--- src/rtl/muldiv_unit.sv ---
// Iterative 32-bit multiply/divide unit: shift-add multiply, restoring divide,
// one step per cycle for 32 cycles, with registered results and {N,Z} flags.
module muldiv_unit (
    input  logic        clk,
    input  logic        reset,
    input  logic        Start,
    input  logic [2:0]  ALUControl,
    input  logic [31:0] SrcA,
    input  logic [31:0] SrcB,
    output logic        Busy,
    output logic        Done,
    output logic [31:0] Result,
    output logic [31:0] ResultHi,
    output logic [1:0]  ALUFlags
);

    typedef enum logic [1:0] {IDLE, RUN, DONE} state_t;
    typedef enum logic [1:0] {
        OP_DIV  = 2'b00,
        OP_UMUL = 2'b01,
        OP_SMUL = 2'b10,
        OP_MUL  = 2'b11
    } op_t;

    state_t      state;
    op_t         op;
    logic [4:0]  count;
    logic        negate;
    logic [31:0] operand;
    logic [31:0] acc_hi;
    logic [31:0] acc_lo;

    logic        start_smul;
    logic [31:0] abs_a;
    logic [31:0] abs_b;
    logic [32:0] sum;
    logic [32:0] shifted;
    logic [31:0] diff;
    logic        borrow;
    logic [31:0] next_hi;
    logic [31:0] next_lo;
    logic [63:0] prod;
    logic [63:0] sprod;
    logic [31:0] fin_lo;
    logic [31:0] fin_hi;
    logic [1:0]  fin_flags;

    // Operand conditioning at the accepting edge: SMUL works on magnitudes.
    always_comb begin
        start_smul = (ALUControl[1:0] == OP_SMUL);
        abs_a      = (start_smul && SrcA[31]) ? -SrcA : SrcA;
        abs_b      = (start_smul && SrcB[31]) ? -SrcB : SrcB;
    end

    // One iteration step. Multiply keeps {acc_hi,acc_lo} as the partial
    // product with the multiplier shifting out of acc_lo; divide keeps the
    // remainder in acc_hi and shifts the dividend/quotient through acc_lo.
    always_comb begin
        sum     = {1'b0, acc_hi} + (acc_lo[0] ? {1'b0, operand} : 33'd0);
        shifted = {acc_hi, acc_lo[31]};
        borrow  = (shifted < {1'b0, operand});
        diff    = shifted[31:0] - operand;
        if (op == OP_DIV) begin
            next_hi = borrow ? shifted[31:0] : diff;
            next_lo = {acc_lo[30:0], ~borrow};
        end else begin
            next_hi = sum[32:1];
            next_lo = {sum[0], acc_lo[31:1]};
        end
    end

    // Final result selection from the last step, applied at the edge that enters DONE.
    always_comb begin
        prod  = {next_hi, next_lo};
        sprod = negate ? -prod : prod;
        fin_lo    = next_lo;
        fin_hi    = next_hi;
        fin_flags = 2'b00;
        case (op)
            OP_MUL: begin
                fin_lo    = prod[31:0];
                fin_hi    = 32'd0;
                fin_flags = {prod[31], (prod[31:0] == 32'd0)};
            end
            OP_SMUL: begin
                fin_lo    = sprod[31:0];
                fin_hi    = sprod[63:32];
                fin_flags = {sprod[63], (sprod == 64'd0)};
            end
            OP_UMUL: begin
                fin_lo    = prod[31:0];
                fin_hi    = prod[63:32];
                fin_flags = {prod[63], (prod == 64'd0)};
            end
            default: begin
                fin_lo    = next_lo;
                fin_hi    = next_hi;
                fin_flags = {next_lo[31], (next_lo == 32'd0)};
            end
        endcase
    end

    // Control FSM and datapath registers; Start is only honoured in IDLE.
    always_ff @(posedge clk or posedge reset) begin
        if (reset) begin
            state    <= IDLE;
            op       <= OP_DIV;
            count    <= 5'd0;
            negate   <= 1'b0;
            operand  <= 32'd0;
            acc_hi   <= 32'd0;
            acc_lo   <= 32'd0;
            Busy     <= 1'b0;
            Done     <= 1'b0;
            Result   <= 32'd0;
            ResultHi <= 32'd0;
            ALUFlags <= 2'b00;
        end else begin
            case (state)
                IDLE: begin
                    if (Start && ALUControl[2]) begin
                        state  <= RUN;
                        Busy   <= 1'b1;
                        count  <= 5'd31;
                        op     <= op_t'(ALUControl[1:0]);
                        negate <= start_smul && (SrcA[31] ^ SrcB[31]);
                        acc_hi <= 32'd0;
                        if (ALUControl[1:0] == OP_DIV) begin
                            operand <= SrcB;
                            acc_lo  <= SrcA;
                        end else begin
                            operand <= abs_a;
                            acc_lo  <= abs_b;
                        end
                    end
                end
                RUN: begin
                    acc_hi <= next_hi;
                    acc_lo <= next_lo;
                    if (count == 5'd0) begin
                        state    <= DONE;
                        Busy     <= 1'b0;
                        Done     <= 1'b1;
                        Result   <= fin_lo;
                        ResultHi <= fin_hi;
                        ALUFlags <= fin_flags;
                    end else begin
                        count <= count - 5'd1;
                    end
                end
                DONE: begin
                    state <= IDLE;
                    Done  <= 1'b0;
                end
                default: begin
                    state <= IDLE;
                    Busy  <= 1'b0;
                    Done  <= 1'b0;
                end
            endcase
        end
    end

endmodule

--- config.mk ---
export PLATFORM = asap7
export DESIGN_NAME = muldiv_unit
export DESIGN_NICKNAME = d
export VERILOG_FILES = /design/src/rtl/muldiv_unit.sv
export SDC_FILE = /design/constraint.sdc
export NUM_CORES = 1
export LEC_CHECK = 0
export BUFFER_PORTS_ARGS = -buffer_cell BUFx2_ASAP7_75t_R
export CAP_MARGIN = 20
export CORE_ASPECT_RATIO = 1.75
export CORE_MARGIN = 1
export CORE_UTILIZATION = 35
export CORNER = BC
export CTS_CLUSTER_DIAMETER = 40
export CTS_CLUSTER_SIZE = 16
export DETAILED_ROUTE_END_ITERATION = 10
export SKIP_CTS_REPAIR_TIMING = 1
export SLEW_MARGIN = 0
export SYNTH_ARGS = -nofsm -noshare
export SYNTH_HDL_FRONTEND = slang
export SYNTH_SLANG_ARGS = --single-unit
export TNS_END_PERCENT = 100
--- constraint.sdc ---
# times in ps, capacitances in fF
create_clock -name clk -period 780 [get_ports clk]
set_input_delay 78 -clock clk [delete_from_list [all_inputs] [get_ports clk]]
set_output_delay 78 -clock clk [all_outputs]
set_load 0.5 [all_outputs]
== After elaboration in Yosys (flattened, before gate mapping) ==
Index checks and enable logic that the tools add are counted.

* Div/mod/pow operators: 0
* Multipliers: 0
* Shifts and indexed selects: 0
* Equality and inequality tests: 9
* Add/sub/neg operators: 6
* Bitwise gates (word level): 4
* Muxes and demuxes: 27
* Reduce and logical (&&, ||, !) cells: 19
* Magnitude comparators: 1

{| class="wikitable"
|+ Operators with widths
! operator !! count
|-
| $mux 32 || 11
|-
| $pmux 32 s2 || 3
|-
| $logic_not 64->1 || 2
|-
| $mux 64 || 1
|-
| $neg 32->32 || 2
|-
| $neg 64->64 || 1
|-
| $add 32x32->33 || 1
|-
| $lt 33x32->1 || 1
|-
| $logic_not 32->1 || 1
|-
| $sub 32x32->32 || 1
|-
| $mux 5 || 2
|-
| $pmux 5 s2 || 1
|-
| $reduce_and 2->1 || 5
|-
| $eq 2x2->1 const B || 4
|-
| $pmux 2 s2 || 2
|-
| $logic_not 2->1 || 3
|-
| $ne 2x2->1 const B || 3
|-
| $reduce_and 3->1 || 2
|-
| $logic_not 5->1 || 1
|-
| $sub 5x1->5 const B || 1
|-
| $eq 2x1->1 const B || 2
|-
| $logic_and 1x1->1 || 4
|-
| $mux 2 || 2
|-
| $mux 1 || 3
|-
| other kinds (5) || 7
|}

* Output and inout bits: 68
* Memories: 0
* Flip-flop bits (word level): 174
* RAM bits: 0
* Word-level logic and storage cells: 78
* Latch bits: 0
* Memory bits (read-only): 0
* Bits of input ports: 70

== Depth between registers and ports, before layout ==
Gate-level depths: netlist (run 1).

* Depth after elaboration: 7
* Mapped depth: 24
* Gate-level depth less buffers: 18

== Worst setup path after synthesis (run 1) ==
No wires, ideal clock.

* Path kind: reg-to-reg
* From: register acc_lo[0]
* To: register ALUFlags[0]
* Path buffers: 6
* Arrival time: 620.1 ps
* Setup slack: 145.0 ps
* Cell stages (with the launch flop): 25
* Library setup time: 14.8 ps
* Cell sequence: DFFASRHQNx1 -> BUFx2 -> BUFx3 -> BUFx3 -> BUFx2 -> BUFx2 -> OR2x2 -> FAx1 -> INVx1 -> OR4x1 -> OA211x2 -> OA221x2 -> OA31x2 -> XOR2x2 -> AND2x2 -> AO31x2 -> AND3x1 -> AND4x1 -> BUFx6f -> AO21x1 -> XNOR2x1 -> AND5x1 -> AND4x1 -> AND5x1 -> AO32x2

* Longest elaborated chain between the ends: 7
* Elaborated cells between the ends (all ways): 10

{| class="wikitable"
|+ Ends and longest elaborated chain
! what !! line !! text
|-
| start: declaration || 31 || <nowiki>logic [31:0] acc_lo;</nowiki>
|-
| start signal: assignment || 130 || <nowiki>acc_lo <= SrcA;</nowiki>
|-
| start signal: assignment || 133 || <nowiki>acc_lo <= abs_b;</nowiki>
|-
| start signal: assignment || 139 || <nowiki>acc_lo <= next_lo;</nowiki>
|-
| $mux 32 || 59 || <nowiki>sum = {1'b0, acc_hi} + (acc_lo[0] ? {1'b0, operand} : 33'd0);</nowiki>
|-
| $add 32x32->33 || 59 ||
|-
| $mux 32 || 63 || <nowiki>if (op == OP_DIV) begin</nowiki>
|-
| $neg 64->64 || 75 || <nowiki>sprod = negate ? -prod : prod;</nowiki>
|-
| $mux 64 || 75 ||
|-
| $logic_not 64->1 || 88 || <nowiki>fin_flags = {sprod[63], (sprod == 64'd0)};</nowiki>
|-
| $pmux 2 s2 (*) || 79 || <nowiki>case (op)</nowiki>
|-
| end signal: assignment || 146 || <nowiki>ALUFlags <= fin_flags;</nowiki>
|-
| end: declaration || 14 || <nowiki>output logic [1:0] ALUFlags</nowiki>
|}

Every way passes the cells marked *; elsewhere a longest branch is shown, timed or not.
A chain may end at the register's enable or synchronous reset.

== Worst setup path in the final report (run 1) ==
* From: register acc_hi[9]
* To: register ALUFlags[0]

* Longest elaborated chain between the ends: 7
* Elaborated cells between the ends (all ways): 13

{| class="wikitable"
|+ Ends and longest elaborated chain
! what !! line !! text
|-
| start: declaration || 30 || <nowiki>logic [31:0] acc_hi;</nowiki>
|-
| start signal: assignment || 138 || <nowiki>acc_hi <= next_hi;</nowiki>
|-
| $sub 32x32->32 / $lt 33x32->1 (equally long branches) || 62, 61 ||
|-
| $mux 32 / $not 1->1 (equally long branches) || 64, 65 ||
|-
| $mux 32 || 63 ||
|-
| $neg 64->64 || 75 ||
|-
| $mux 64 || 75 ||
|-
| $logic_not 64->1 || 88 ||
|-
| $pmux 2 s2 (*) || 79 ||
|}

Marks and branches as above.

==> results of run 1 <==
==> logic make-up (layout without fill, tap and decap cells) <==
family	count (synthesis)	in the layout	share of synthesized area, %
AO/OA/AOI/OAI	844	844	32.7
XOR/XNOR	221	221	11.8
adder cells (fa/ha/maj)	21	21	0.967
buffers and inverters	382	378	8.02
flip-flops	174	174	22.0
other	1	174	0.0146
AND/OR/NAND/NOR	797	797	24.5
==> layout by cell type, fill, tap and decap left out, types with 5 or more instances in the layout <==
| master | instances |
|---|---|
| AO21x1 | 225 |
| INVx1 | 181 |
| DFFASRHQNx1 | 174 |
| TIEHIx1 | 174 |
| AND2x2 | 171 |
| XNOR2x2 | 163 |
| BUFx2 | 137 |
| AND3x1 | 136 |
| OA21x2 | 132 |
| OA211x2 | 130 |
| NAND2x1 | 117 |
| AOI21x1 | 106 |
| OR3x1 | 93 |
| OR2x2 | 76 |
| NOR2x1 | 69 |
| AND4x1 | 61 |
| XOR2x2 | 52 |
| AO32x1 | 41 |
| OAI21x1 | 41 |
| AO221x1 | 33 |
| OAI22x1 | 27 |
| AO22x1 | 25 |
| OR4x1 | 23 |
| AOI211x1 | 21 |
| MAJx2 | 19 |
| AND5x1 | 19 |
| BUFx16f | 16 |
| BUFx3 | 16 |
| AOI22x1 | 15 |
| AO31x2 | 11 |
| OA31x2 | 10 |
| NOR3x1 | 9 |
| NAND3x1 | 9 |
| AO211x2 | 8 |
| OR5x1 | 6 |
| XNOR2x1 | 6 |
| INVx3 | 6 |
| OA22x2 | 6 |
| INVx5 | 5 |
==> stage by stage <==
stage	std cells	instance area (µm²)	utilization [%]
CTS	2895	321	37.6
floorplan	2613	308	-
global placement	2861	312	36.6
detailed placement	2863	312	36.6
global route	2895	321	37.6
finish	2895	321	37.6
==> layout make-up <==
type | count | area (µm²) | area share, %
Multi-Input combinational cell | 1883 | 210 | 65.5
Sequential cell | 174 | 66.0 | 20.6
Timing Repair Buffer | 156 | 11.9 | 3.70
Inverter | 190 | 8.51 | 2.65
Tap cell | 286 | 8.34 | 2.60
Tie cell | 174 | 7.61 | 2.37
Clock buffer | 18 | 5.48 | 1.71
Clock inverter | 14 | 2.97 | 0.927
==> sequential cells by signal, indices dropped and copies added, names as in the netlist <==
register and count:
operand 32, count 5, Done 1, Result 32, acc_hi 32, state 2
Busy 1, acc_lo 32, op 2, ALUFlags 2, negate 1, ResultHi 32
==> how the worst max path moves through the flow <==
stage	end	slack [ps]	depth (start not counted)
2_1_floorplan	ALUFlags[0]$_DFFE_PP0P_	145	24
4_1_cts	ALUFlags[0]$_DFFE_PP0P_	150	16
6_report	ALUFlags[0]$_DFFE_PP0P_	129	16
5_1_grt	ALUFlags[0]$_DFFE_PP0P_	120	16
3_3_place_gp	ALUFlags[0]$_DFFE_PP0P_	146	16
3_5_place_dp	ALUFlags[0]$_DFFE_PP0P_	141	16
==> metal layers <==
metal	vias up	GRT usage [%]	share of wire [%]
M7	-	0.118	0.13
M1	8864	-	-
M3	1629	28.2	58
M2	14100	19.8	29
M5	6	4.85	6.4
M4	272	1.44	6.5
M6	6	0	0.010
==> results.yml, run 1 <==
synth:
  synth_top_area_cell: "DFFASRHQNx1"
  yosys.cell_count.top_type: "AO21x1"
  synth_warnings: 1
  synth_area_um2: 300
  synth_area_leaders: "DFFASRHQNx1 22%, XNOR2x2 8.7%, AO21x1 6.6%"
  synth-main-ff-cell: "DFFASRHQNx1"
  synth_top_area_share_pct: 22.0
  ys_seq_area_share_pct: 22.0
  synthTopCellsByCount: "225 x AO21x1, 182 x INVx1, 174 x DFFASRHQNx1"
  yosysUniqueCellTypes: 53
  syn-instance-count: 2440
  synth-seq-cells: 174
  async_flop_share_pct: 100
  avgSynthCellArea_um2: 0.123
sta:
  tightestPinTransition_ps: 221
  skew_ps: 21.4
  fmax_ghz: 1.54
  setup_violations: 0
  fin_hold_ws_ps: 20.1
  fin_tns_setup_ps: 0
  max_slew_margin_pct: 31.0
  setup_ws_ps: 129
  rsz0062_at_grt: "no"
  hold_violations: 0
  final_max_slew_viol_count: 0
  fin_crit_ps: 651
  layout_worst_path_cycle_share_pct: 83.5
status:
  status: "finished clean"
critical_path:
  crit_family: "simple AND/OR/NAND/NOR gates"
  critical_path_buf_inv_count: 1
  r2r_end: "ALUFlags[0]$_DFFE_PP0P_"
  path_class: "register to register"
  cp_max_fo: 28
  start_kind: "register"
  arrival_ps: 705
  worstPathRequired_ps: 834
  crit_chain: "INVx1 > AO22x1 > AO32x1 > AO22x2 > AND2x2 > OR4x1 > NAND2x2 > OA211x2 > AND4x2 > AND4x1 > AO21x1 > XNOR2x1 > AND5x1 > AND4x1 > AND5x1 > AO32x2"
  ff2ff_setup_slack_ps: 129
  ff2ff_path_depth: 16
  crit-reg2reg-launch: "acc_hi[9]$_DFFE_PP0P_"
  crit_path_start: "acc_hi[9]$_DFFE_PP0P_"
  crit_path_top_delay_cell: "OR4x1"
  endpoint_kind: "register"
  slowest_delay_ps: 94
route:
  drt_first_pass_iters: 4
  vias: 24800
  post-route-drc-count: 0
  via_per_inst: 8.58
  avgRoutedWirePerCell_um: 3.30
  wl_mm: 9.56
  wl_m3_mm: 5.56
  m2_length_mm: 2.76
  drtIter0Drc: 724
  antenna_left: 0
  dr_wl_m4_um: 622
floorplan:
  die_w_um: 24.1
  dieArea_um2: 983
  start_util_pct: 35.2
  io_pins: 138
  dieHeight_um: 40.7
  core_um2: 853
  row_count: 143
job:
  drv_cap: 0
place:
  routabilityCongestion: 0.628
  dp_slack_ps: 141
  portBuffers: 137
  place_hpwl_mm: 7.61
layout:
  n_fill_cell: 4205
  layout-drive-gt1-share_pct: 38.0
  syn_to_final_growth_pct: 6.93
  antenna_cells: 0
  nNetsFinal: 2668
global_route:
  grt_pass1_vias: 22300
  grt_max_degree: 82
  grt_util_all_layers_pct: 11.4
  grt_pass1_wl_mm: 13.7
  grt-ovfl-total: 0
clocking:
  cts_made_buffers: 17
  cts_sinks: 174
  clock_latency_ps: 75
  cts_max_level: 4
  clkTransAtPathRegs_ps: 19
  cts_tree: "done"
  clockBufferDepth: 2
  root_buffer: "BUFx8"
worst_hold_path:
  hp-class: "input pin to asynchronous set/reset pin"
Power of run 1 is not shown: default switching activity piles up to over one toggle a cycle in this logic, so the estimate is an artifact.
==> inputs of run 2 (changes only) <==
- clock period: 780 -> 635 ps (I/O delays scaled with it)
==> run 2 against run 1 <==
Non-clock buffer count rose by 32. Die area did not move. Sequential share of layout area fell by 0.23 points.
==> results.yml, run 2 (same netlist as run 1, synthesis figures left out) <==
status:
  status: "finished clean"
route:
  avgRoutedWirePerCell_um: 3.37
  drtIter0Drc: 683
  post-route-drc-count: 0
  via_per_inst: 8.64
  vias: 25300
  antenna_left: 0
  drt_first_pass_iters: 4
  wl_mm: 9.85
floorplan:
  io_pins: 138
  die_w_um: 24.1
  dieHeight_um: 40.7
  core_um2: 853
  start_util_pct: 35.2
  row_count: 143
  dieArea_um2: 983
place:
  place_hpwl_mm: 7.93
  routabilityCongestion: 0.644
  portBuffers: 137
sta:
  hold_violations: 0
  setup_violations: 0
  skew_ps: 15.6
  fin_crit_ps: 600
  rsz0062_at_grt: "no"
  fmax_ghz: 1.67
  final_max_slew_viol_count: 0
  tightestPinTransition_ps: 261
  fin_tns_setup_ps: 0
  max_slew_margin_pct: 18.5
  layout_worst_path_cycle_share_pct: 94.4
layout:
  layout-drive-gt1-share_pct: 38.8
  syn_to_final_growth_pct: 8.16
  final_cell_mix: "225 x AO21x1, 181 x INVx1, 174 x DFFASRHQNx1, 174 x TIEHIx1, 171 x AND2x2"
  antenna_cells: 0
  layout_commonest_cell: "AO21x1"
  nNetsFinal: 2700
clocking:
  clkTransAtPathRegs_ps: 14
  cts_max_level: 4
  clockBufferDepth: 2
  clock_latency_ps: 71
  cts_tree: "done"
  cts_made_buffers: 17
  root_buffer: "BUFx8"
  cts_sinks: 174
critical_path:
  arrival_ps: 649
  crit_path_top_delay_cell: "DFFASRHQNx1"
  start_kind: "register"
  path_class: "register to register"
  crit_chain: "BUFx6f > NOR2x1 > XNOR2x2 > AO32x1 > AND4x1 > AO221x1 > AO211x2 > OA211x2 > AOI221x1 > AND3x1 > AND3x1 > AND4x1 > NOR2x1 > XNOR2x2 > AND4x1 > AND5x1 > AO32x2"
  slowest_delay_ps: 49
  worst_path_most_repeated_cell: "AND4x1"
  cp_max_fo: 76
  crit_family: "simple AND/OR/NAND/NOR gates"
  worstPathRequired_ps: 684
  endpoint_kind: "register"
  critical_path_buf_inv_count: 1
job:
  drv_cap: 0
global_route:
  grt_pass1_vias: 22100
  grt_max_degree: 77
  grt_util_all_layers_pct: 11.7
  grt_pass1_wl_mm: 14.0
  grt-ovfl-total: 0
worst_hold_path:
  hp-class: "input pin to asynchronous set/reset pin"
[run 2: cell count changes in the layout (fill, tap and decap cells not counted), moves of 2 or more]
cell	previous run	this run
BUFx12	0	2
BUFx3	16	45
BUFx6f	2	6
CKINVDCx5p33	2	0
CKINVDCx6p67	2	4
[run 2: through the flow]
stage                     util, %  hold slack (ps)  area [µm²]  instances  worst slack [ps]
final                        38.1             6.51         325       2927              35.5
after detailed placement     37.0             38.5         315       2895              64.3
after floorplan                 -             37.2         308       2613            0.0263
after global routing         38.1             5.31         325       2927              51.2
after CTS                    38.1             1.01         325       2927              65.9
after global placement       37.0             38.6         315       2895              66.0
[run 2: layout make-up]
type / instances / area (µm²)
clock inverters: 13 / 3.44
fillers: 4212 / 528
flip-flops and latches: 174 / 66.0
clock buffers: 19 / 5.77
well taps: 286 / 8.34
inverters: 190 / 8.51
multi-input cells: 1883 / 210
repair buffers: 188 / 14.8
tie cells: 174 / 7.61
[run 2: final timing paths]
| check | from | endpoint | slack [ps] | cells after the start |
|---|---|---|---|---|
| setup / recovery | acc_lo[0]$_DFFE_PP0P_ | ALUFlags[0]$_DFFE_PP0P_ | 35 | 17 |
| hold / removal | reset | ResultHi[22]$_DFFE_PP0P_ | 7 | 2 |
| setup reg to reg | acc_lo[0]$_DFFE_PP0P_ | ALUFlags[0]$_DFFE_PP0P_ | 35 | 17 |
| hold reg to reg | Busy$_DFFE_PP0P_ | Busy$_DFFE_PP0P_ | 39 | 1 |
| max in group asynchronous | reset | operand[30]$_DFFE_PP0P_ | 470 | 3 |
| min in group clk | SrcB[23] | operand[23]$_DFFE_PP0P_ | 27 | 4 |
[run 2: per-layer routing]
layer  track usage [%]  vias up  wire (µm)
M1                   -     8927          -
M6                   0        0          0
M5                5.53        0        653
M2                20.4    14500       2840
M3                28.9     1605       5770
M7                   0        -          0
M4                1.35      251        583
Power of run 2 is left out for the same reason.
==> inputs of run 3 (changes only) <==
- CORE_UTILIZATION: 35 -> 55
- PLACE_DENSITY: unset -> 0.75
==> run 3 against run 2 <==
Design area fell by 0.67%. Critical path depth rose by 1. Routed wire length fell by 9.0%.
==> results.yml, run 3 (same netlist as run 1, synthesis figures left out) <==
route:
  drt_first_pass_iters: 6
  avgRoutedWirePerCell_um: 3.14
  wl_mm: 8.97
  antenna_left: 0
  drtIter0Drc: 717
  vias: 25300
  post-route-drc-count: 0
  via_per_inst: 8.85
critical_path:
  slowest_delay_ps: 65
  worstPathRequired_ps: 681
  cp_max_fo: 10
  path_class: "register to register"
  crit_path_start: "acc_hi[0]$_DFFE_PP0P_"
  arrival_ps: 629
  crit_chain: "OR3x1 > FAx1 > INVx1 > OR4x1 > OA211x2 > OA221x2 > OA31x2 > XOR2x2 > AND2x2 > AO31x2 > AND3x1 > AND4x1 > AO21x1 > XNOR2x1 > AND5x1 > AND4x1 > AND5x1 > AO32x2"
  crit_path_end: "ALUFlags[0]$_DFFE_PP0P_"
  crit-reg2reg-launch: "acc_hi[0]$_DFFE_PP0P_"
  start_kind: "register"
  ff2ff_setup_slack_ps: 52
  crit_family: "simple AND/OR/NAND/NOR gates"
  crit_path_top_delay_cell: "DFFASRHQNx1"
  endpoint_kind: "register"
  path_depth: 18
  critical_path_buf_inv_count: 1
  r2r_end: "ALUFlags[0]$_DFFE_PP0P_"
  ff2ff_path_depth: 18
layout:
  layout-drive-gt1-share_pct: 38.6
  syn_to_final_growth_pct: 7.44
  antenna_cells: 0
  nNetsFinal: 2692
  layout_commonest_cell: "AO21x1"
  final_cell_mix: "225 x AO21x1, 181 x INVx1, 174 x DFFASRHQNx1, 174 x TIEHIx1, 171 x AND2x2"
  fin_area_um2: 322
status:
  status: "finished clean"
job:
  drv_cap: 0
global_route:
  grt_pass1_vias: 22800
  grt_max_degree: 112
  grt-ovfl-total: 0
  grt_util_all_layers_pct: 16.4
  grt_pass1_wl_mm: 13.1
sta:
  rsz0062_at_grt: "no"
  hold_violations: 0
  final_max_slew_viol_count: 0
  fin_hold_ws_ps: 14.2
  fmax_ghz: 1.72
  fin_tns_setup_ps: 0
  tightestPinTransition_ps: 220
  max_slew_margin_pct: 31.2
  layout_worst_path_cycle_share_pct: 91.8
  setup_violations: 0
  fin_crit_ps: 583
  skew_ps: 8.33
  setup_ws_ps: 52.1
clocking:
  clock_latency_ps: 65
  clkTransAtPathRegs_ps: 13
  clockBufferDepth: 2
  cts_made_buffers: 17
  cts_sinks: 174
  cts_tree: "done"
  root_buffer: "BUFx8"
  cts_max_level: 4
place:
  routabilityCongestion: 0.651
  place_area_um2: 313
  dp_slack_ps: 63.3
  place_hpwl_mm: 7.05
  portBuffers: 137
floorplan:
  start_util_pct: 55.4
  io_pins: 138
  die_w_um: 19.7
  dieArea_um2: 647
  core_um2: 542
  row_count: 114
  dieHeight_um: 32.9
worst_hold_path:
  hp-class: "input pin to asynchronous set/reset pin"
==> run 3: changes by cell type in the layout (fill, tap and decap cells not counted), sizes merged <==
cell,change
BUF,-8
INV,-3
CKINVDC,+2
==> run 3: worst reg2reg max path, delay by kind of cell, from the launching register on <==
family                   cells  stage delay, ps
XOR/XNOR                     2              42
flip-flops                   1              65
adder cells (fa/ha/maj)      1              37
AO/OA/AOI/OAI                6             157
AND/OR/NAND/NOR              8             248
buffers and inverters        1              20
==> run 3: how the worst min path moves through the flow <==
stage	cells after the start	start	slack, ps	endpoint
floorplan	1	ALUFlags[1]$_DFFE_PP0P_	37	ALUFlags[1]$_DFFE_PP0P_
global placement	1	ALUFlags[1]$_DFFE_PP0P_	39	ALUFlags[1]$_DFFE_PP0P_
detailed placement	1	Busy$_DFFE_PP0P_	39	Busy$_DFFE_PP0P_
CTS	3	reset	20	Result[5]$_DFFE_PP0P_
global route	3	reset	14	Result[5]$_DFFE_PP0P_
finish	3	reset	14	Result[21]$_DFFE_PP0P_
==> run 3: area by class of cell <==
type,count,area [µm²]
Clock inverter,12,3.67
Tie cell,174,7.61
Fill cell,2981,220
Inverter,190,8.51
Clock buffer,19,5.72
Multi-Input combinational cell,1883,210
Tap cell,228,6.65
Timing Repair Buffer,180,14.2
Sequential cell,174,66.0
==> run 3: per-layer routing <==
metal	wire length, µm	vias to the layer above	share of wire [%]	GRT usage, %
M2	2310	14000	26	28.1
M5	693	4	7.7	8.39
M3	5060	2045	56	39.2
M4	884	344	9.9	3.20
M1	-	8912	-	-
M6	2	2	0.022	0.0194
M7	10	-	0.11	0.164
==> run 3: stage by stage <==
stage | utilization (%) | cells
detailed placement | 57.7 | 2828
CTS | 59.4 | 2859
finish | 59.5 | 2860
floorplan | - | 2613
global placement | 57.7 | 2828
global route | 59.5 | 2860
Power of run 3 is left out for the same reason.
